[src/rtl/vote_filter_if.sv]
// Bundles the sample inputs and filtered-vote outputs of vote_filter.
interface vote_filter_if #(
    parameter int unsigned N  = 4,
    parameter int unsigned CW = $clog2(N + 1)
);
    logic          en;
    logic [N-1:0]  in;
    logic [CW-1:0] thr;
    logic          vote_out;
    logic [CW-1:0] count;
    logic          rise;
    logic          fall;

    // Source side: drives samples and threshold, observes the filtered vote.
    modport master (
        output en,
        output in,
        output thr,
        input  vote_out,
        input  count,
        input  rise,
        input  fall
    );

    // Filter side.
    modport slave (
        input  en,
        input  in,
        input  thr,
        output vote_out,
        output count,
        output rise,
        output fall
    );
endinterface

[src/rtl/vote_filter.sv]
// Threshold voter over N channels followed by a HOLD-sample persistence filter.
// vote_out only changes after HOLD consecutive enabled samples agree on the new value.
module vote_filter #(
    parameter int unsigned N    = 4,
    parameter int unsigned CW   = $clog2(N + 1),
    parameter int unsigned HOLD = 2,
    parameter int unsigned RW   = $clog2(HOLD + 1)
) (
    input  logic         clk,
    input  logic         rst_n,
    vote_filter_if.slave bus
);

    typedef enum logic [1:0] {
        StLo     = 2'd0,
        StPendHi = 2'd1,
        StHi     = 2'd2,
        StPendLo = 2'd3
    } state_e;

    // Value of run on the sample just before the one that completes a pending change.
    localparam logic [RW-1:0] RunLast = RW'(HOLD - 1);
    localparam logic [RW-1:0] RunOne  = RW'(1);

    state_e        state_q, state_d;
    logic [RW-1:0] run_q, run_d;
    logic [CW-1:0] count_q;
    logic [CW-1:0] pop;
    logic          raw;
    logic          rise_q, rise_d;
    logic          fall_q, fall_d;

    // Population count of the live channel inputs.
    always_comb begin
        pop = '0;
        for (int i = 0; i < N; i++) begin
            pop = pop + CW'(bus.in[i]);
        end
    end

    // Unsigned compare: thr=0 always votes, thr>N never votes.
    assign raw = (pop >= bus.thr);

    // Persistence FSM next-state, run counter and event pulses.
    always_comb begin
        state_d = state_q;
        run_d   = run_q;
        rise_d  = 1'b0;
        fall_d  = 1'b0;
        if (bus.en) begin
            unique case (state_q)
                StLo: begin
                    if (raw) begin
                        if (HOLD == 1) begin
                            state_d = StHi;
                            rise_d  = 1'b1;
                        end else begin
                            state_d = StPendHi;
                            run_d   = RunOne;
                        end
                    end
                end
                StPendHi: begin
                    if (raw) begin
                        if (run_q == RunLast) begin
                            state_d = StHi;
                            run_d   = '0;
                            rise_d  = 1'b1;
                        end else begin
                            run_d = run_q + RunOne;
                        end
                    end else begin
                        state_d = StLo;
                        run_d   = '0;
                    end
                end
                StHi: begin
                    if (!raw) begin
                        if (HOLD == 1) begin
                            state_d = StLo;
                            fall_d  = 1'b1;
                        end else begin
                            state_d = StPendLo;
                            run_d   = RunOne;
                        end
                    end
                end
                StPendLo: begin
                    if (!raw) begin
                        if (run_q == RunLast) begin
                            state_d = StLo;
                            run_d   = '0;
                            fall_d  = 1'b1;
                        end else begin
                            run_d = run_q + RunOne;
                        end
                    end else begin
                        state_d = StHi;
                        run_d   = '0;
                    end
                end
                default: begin
                    state_d = StLo;
                    run_d   = '0;
                end
            endcase
        end
    end

    // State, run and pulse registers; pulses self-clear on the following edge.
    always_ff @(posedge clk or negedge rst_n) begin
        if (!rst_n) begin
            state_q <= StLo;
            run_q   <= '0;
            rise_q  <= 1'b0;
            fall_q  <= 1'b0;
        end else begin
            state_q <= state_d;
            run_q   <= run_d;
            rise_q  <= rise_d;
            fall_q  <= fall_d;
        end
    end

    // Count register tracks the popcount of the most recent enabled sample.
    always_ff @(posedge clk or negedge rst_n) begin
        if (!rst_n) begin
            count_q <= '0;
        end else if (bus.en) begin
            count_q <= pop;
        end
    end

    assign bus.vote_out = (state_q == StHi) || (state_q == StPendLo);
    assign bus.count    = count_q;
    assign bus.rise     = rise_q;
    assign bus.fall     = fall_q;

    a_pulse_exclusive: assert property (@(posedge clk) disable iff (!rst_n)
        !(rise_q && fall_q));

    a_run_bounded: assert property (@(posedge clk) disable iff (!rst_n)
        run_q <= RunLast);

    a_run_idle_zero: assert property (@(posedge clk) disable iff (!rst_n)
        ((state_q == StLo) || (state_q == StHi)) |-> (run_q == '0));

endmodule

[src/flat_wrapper.sv]
// flat-port wrapper written by rule: the top's interface ports become plain ports
module vote_filter_flat 
#(
    parameter int unsigned N    = 4,
    parameter int unsigned CW   = $clog2(N + 1),
    parameter int unsigned HOLD = 2,
    parameter int unsigned RW   = $clog2(HOLD + 1)
)
  (clk, rst_n, bus_en, bus_in, bus_thr, bus_vote_out, bus_count, bus_rise, bus_fall);
  vote_filter_if #(.N(N), .CW(CW)) bus_i ();
  input  logic clk;
  input  logic rst_n;
  input wire logic [$bits(bus_i.en)-1:0] bus_en;
  input wire logic [$bits(bus_i.in)-1:0] bus_in;
  input wire logic [$bits(bus_i.thr)-1:0] bus_thr;
  output wire logic [$bits(bus_i.vote_out)-1:0] bus_vote_out;
  output wire logic [$bits(bus_i.count)-1:0] bus_count;
  output wire logic [$bits(bus_i.rise)-1:0] bus_rise;
  output wire logic [$bits(bus_i.fall)-1:0] bus_fall;
  assign bus_i.en = bus_en;
  assign bus_i.in = bus_in;
  assign bus_i.thr = bus_thr;
  assign bus_vote_out = bus_i.vote_out;
  assign bus_count = bus_i.count;
  assign bus_rise = bus_i.rise;
  assign bus_fall = bus_i.fall;
  vote_filter #(.N(N), .CW(CW), .HOLD(HOLD), .RW(RW)) u_core (.clk(clk), .rst_n(rst_n), .bus(bus_i));
endmodule
[config.mk]
export PLATFORM = ihp-sg13g2
export DESIGN_NAME = vote_filter_flat
export DESIGN_NICKNAME = d
export VERILOG_FILES = /design/src/rtl/vote_filter_if.sv /design/src/rtl/vote_filter.sv /design/src/flat_wrapper.sv
export SDC_FILE = /design/constraint.sdc
export NUM_CORES = 1
export LEC_CHECK = 0
export BUFFER_PORTS_ARGS = -buffer_cell sg13g2_buf_2
export CAP_MARGIN = 5
export CORE_AREA = 35 35 98 101
export DETAILED_ROUTE_END_ITERATION = 8
export DIE_AREA = 0 0 133 136
export GPL_TIMING_DRIVEN = 0
export MAX_ROUTING_LAYER = Metal4
export PLACE_DENSITY = 0.51
export SYNTH_ARGS = -nofsm -noshare
export SYNTH_HDL_FRONTEND = slang
export SYNTH_SLANG_ARGS = --single-unit
[constraint.sdc]
create_clock -name clk -period 1.63 [get_ports clk]
set_input_delay 0.0815 -clock clk [delete_from_list [all_inputs] [get_ports clk]]
set_output_delay 0.0815 -clock clk [all_outputs]
set_load 0.005 [all_outputs]
---- Yosys cells after proc, flatten, opt, wreduce, memory -nomap -nowiden ----
Index checks and enable logic that the tools add are counted.
word-level totals
  logic and storage cells ................. 41
  memories ................................ 0
  latch bits .............................. 0
  bits in writable memories ............... 0
  output and inout port bits .............. 6
  ROM bits ................................ 0
  register bits after elaboration ......... 9
  input bits .............................. 10
cells by class
  mux-type cells .......................... 19
  equality and inequality tests ........... 8
  bitwise operators ....................... 0
  div/mod/pow operators ................... 0
  add/subtract/negate cells ............... 4
  $mul .................................... 0
  shift-type cells ........................ 0
  reductions and logical operators ........ 4
  order comparisons ....................... 1
operator list
  operator                                             number
  two-way mux 2 bit                                    10
  case mux 2 bit (4 select lines)                      2
  two-way mux 1 bit                                    7
  adder 3 x 1 -> 3 bit                                 2
  AND reduction 5 bit                                  1
  equality test 2 x 1 -> 1 bit, second input constant  2
  equality test 2 bit, second input constant           2
  greater-or-equal comparator 3 bit                    1
  != test 3 x 1 -> 1 bit, second input constant        1
  != test 3 bit, second input constant                 1
  AND reduction 3 bit                                  1
  adder 1 x 1 -> 2 bit                                 1
  adder 2 x 1 -> 2 bit, second input constant          1
  zero test 2 bit                                      1
  != test 2 x 1 -> 1 bit, second input constant        1
  != test 2 bit, second input constant                 1
  logical OR 1 bit                                     1

---- Logic depth before layout (Yosys ltp) ----
  depth in word-level cells ............... 7
  gate-level depth with buffers ........... 7

---- Worst setup path after synthesis ----
No wires, ideal clock.
  kind .................................... input to register
  start point ............................. in bus_in[2]
  end point ............................... reg u_core.state_q[0]
  setup slack ............................. 0.678 ns
  data arrival time ....................... 0.824 ns
  buffers on the path ..................... 1
  stages on the path ...................... 7
  path through ............................ nand4_1 -> o21ai_1 -> a22oi_1 -> or3_1 -> buf_4 -> xor2_1 -> o21ai_1
between the ends
  longest elaborated chain between the ends .. 5
  elaborated cells between the ends (all ways) .. 11
ends and longest elaborated chain
  item                                                                                     line                text
  start, declared                                                                          flat_wrapper.sv:14  input wire logic [$bits(bus_i.in)-1:0] bus_in;
  adder 3 x 1 -> 3 bit (*) (2 in a row)                                                    vote_filter.sv:37   pop = pop + CW'(bus.in[i]);
  greater-or-equal comparator 3 bit (*)                                                    vote_filter.sv:42   assign raw = (pop >= bus.thr);
  != test 3 x 1 -> 1 bit (no line), or another cell as far along                           --
  AND reduction 5 bit (no line) / case mux 2 bit (4 select lines) (equally long branches)  --
  end signal, assigned                                                                     vote_filter.sv:113  state_q <= StLo;
  end signal, assigned                                                                     vote_filter.sv:118  state_q <= state_d;
  end, declared                                                                            vote_filter.sv:25   state_e state_q, state_d;
Every way passes the cells marked *; elsewhere a longest branch is shown, timed or not.
A chain may end at the register's enable or synchronous reset.

---- Worst setup path in the final report ----
Ends and elaborated chain as after synthesis.

==> flow_summary.json <==
{
  "status": "finished, final reports clean",
  "core_um2": 3800,
  "n_tap_cell": 0,
  "drive_above_1_share_pct": 19.8,
  "post-route-period-util_pct": 63.4,
  "die_w_um": 133,
  "multi_input_area_um2": 499,
  "ir_drop_mv": 1.09,
  "pwr_density_cell_nw_per_um2": 538,
  "grt_pass1_wl_mm": 3.20,
  "worst_path_max_delay_cell": "nand4_1",
  "synth.area.top_cells": "dfrbpq_1, o21ai_1, nand2_1",
  "synth_fp_nets": 80,
  "avgSynthCellArea_um2": 14.3,
  "design_area_um2": 1180,
  "seq_area_um2": 441,
  "critPathKind": "input pin to flop",
  "globalplace.congestion": 0.608,
  "fillers": 267,
  "placement.io_buffers": 14,
  "final_cells": 91,
  "leakage_nw": 167,
  "place_area_um2": 1150,
  "clk_pin_slew_ps": 50,
  "synthesis.area_um2": 1000,
  "yosysTopAreaCellShare_pct": 44.1,
  "rsz0062_at_grt": "no",
  "clock_latency_ps": 160,
  "post-route-min-period_ps": 1030,
  "cp_max_fo": 7,
  "drc": 0,
  "die_area_um2": 18100,
  "fin_nets": 102,
  "ys_ff_latch": 9,
  "dp_hpwl_mm": 1.76,
  "cts_tree": "built",
  "first_global_vias": 563,
  "start_kind": "input pin",
  "hold-worst-slack_ps": 56.9,
  "ioPinCount": 16,
  "postRouteAntennaNets": 0,
  "max_stage_delay_ps": 220,
  "metal2_length_mm": 1.03,
  "via_count": 538,
  "routed_wl_mm": 2.14,
  "endpoint_kind": "flop",
  "firstDrtPassIters": 4,
  "start_util_pct": 26.3,
  "h-tree-depth": 1,
  "worstPathArrival_ps": 1070,
  "antenna_found_initial": 0,
  "first_iter_violations": 10,
  "min_path_type": "input pin to flop",
  "viasPerCell": 5.91,
  "cts_buffers": 3,
  "postSynthCellCount": 70,
  "finalClockSkew_ps": 1.59,
  "drv_cap": 0,
  "num_rows": 16,
  "crit_required_ps": 1660,
  "setup_slack_ps": 596,
  "crit_chain": "buf_2 -> nand4_1 -> o21ai_1 -> a22oi_1 -> or3_1 -> buf_4 -> xor2_1 -> o21ai_1",
  "dp.cells": 87,
  "yosysUniqueCellTypes": 20,
  "hold_buffers": 0,
  "antennaDiodeCount": 0,
  "tightest_slew_ps": 229,
  "top_layer_used": "Metal4",
  "cts_setup_buffers": 0,
  "clock_path_buffers": 2,
  "slew_violations": 0,
  "r2r_setup_slack_ps": 840,
  "root_buffer": "buf_2",
  "dpl_worst_slack_ps": 426,
  "grtUsageTotal_pct": 2.28,
  "dieHeight_um": 136,
  "slew_headroom_pct": 90.9,
  "finalSetupViolCount": 0,
  "grt_max_degree": 9,
  "grt.overflow.total": 0,
  "crit_top_cell": "o21ai_1",
  "ys_warn_count": 1,
  "drv_fanout": 0,
  "cts_resized": 0,
  "finalHoldViolCount": 0,
  "yosysSeqAreaShare_pct": 44.1,
  "syn_to_final_growth_pct": 18.1,
  "wl_per_cell_um": 23.5,
  "wl_metal4_um": 7,
  "synth_top_cell_by_area": "dfrbpq_1",
  "clock.fmax_mhz": 967,
  "cts_sinks": 9,
  "wl_metal3_mm": 1.11,
  "setup_tns_ps": 0
}
==> cell usage after synthesis <==
| cell | number |
|---|---|
| nand2b_1 | 1 |
| o21ai_1 | 9 |
| dfrbpq_1 | 9 |
| a21o_1 | 1 |
| a21oi_1 | 6 |
| buf_1 | 1 |
| nand4_1 | 5 |
| nand2_1 | 10 |
| xor2_1 | 1 |
| nand3b_1 | 2 |
| nor2b_1 | 1 |
| nand3_1 | 1 |
| xnor2_1 | 3 |
| and3_1 | 1 |
| buf_4 | 1 |
| nor3_1 | 4 |
| a22oi_1 | 2 |
| nor2_1 | 4 |
| inv_1 | 7 |
| or3_1 | 1 |
==> area by class of cell <==
type	instances	share of cell area, %
Clock inverter	1	0.461
Inverter	7	3.23
Timing Repair Buffer	17	12.6
Clock buffer	3	2.30
Buffer	2	1.84
Multi-Input combinational cell	52	42.2
Sequential cell	9	37.3
==> metrics by stage <==
| step | utilization (%) | power (mW) |
|---|---|---|
| floorplan | - | 0.494 |
| global placement | 29.6 | 0.550 |
| detailed placement | 30.2 | 0.560 |
| CTS | 31.1 | 0.645 |
| global route | 31.1 | 0.670 |
| finish | 31.1 | 0.636 |
==> cell families after synthesis <==
group                  after synthesis  share of synthesized area, %
AND/OR/NAND/NOR                     30                          27.0
AO/OA/AOI/OAI                       18                          17.1
flip-flops                           9                          44.1
buffers and inverters                9                          5.99
XOR/XNOR                             4                          5.81
==> worst paths after layout <==
path / depth (start not counted) / to / startpoint
worst max-delay path: 8 / u_core.state_q[0] / bus_in[2]
worst min-delay path: 2 / u_core.bus.count[0] / bus_en
worst max register to register: 4 / u_core.run_q[1] / u_core.state_q[1]
worst min register to register: 2 / u_core.bus.count[2] / u_core.bus.count[2]
max in group asynchronous: 2 / u_core.state_q[0] / rst_n
min in group asynchronous: 1 / u_core.run_q[0] / rst_n
==> registers in the layout, summed over array words and instances (netlist names) <==
signal / cells
u_core.state_q: 2
u_core.run_q: 2
u_core.bus.rise: 1
u_core.bus.count: 3
u_core.bus.fall: 1
==> layout by cell type (no fill, tap or decap) <==
master and count:
a21o_1 1, a21oi_1 6, a22oi_1 2, and3_1 1, buf_1 4, buf_2 17
buf_4 1, dfrbpq_1 9, inv_1 8, nand2_1 10, nand2b_1 1, nand3_1 1
nand3b_1 2, nand4_1 5, nor2_1 4, nor2b_1 1, nor3_1 4, o21ai_1 9
or3_1 1, xnor2_1 3, xor2_1 1
==> power by group <==
part / internal (mW) / switching, mW
sequential: 0.372 / 0.0359
combinational: 0.0664 / 0.0762
clock: 0.0384 / 0.0473
total: 0.476 / 0.159
==> worst max-delay path: cells and delay by family <==
family | cells | cell delay (ps)
AND/OR/NAND/NOR | 2 | 360
AO/OA/AOI/OAI | 3 | 330
buffers and inverters | 2 | 180
XOR/XNOR | 1 | 110
==> metal layers <==
layer | up-vias | track usage, %
Metal1 | 290 | -
Metal2 | 246 | 3.37
Metal3 | 2 | 3.19
Metal4 | 0 | 0
Metal5 | - | -
No activity file was read; power rests on OpenSTA's default activity.
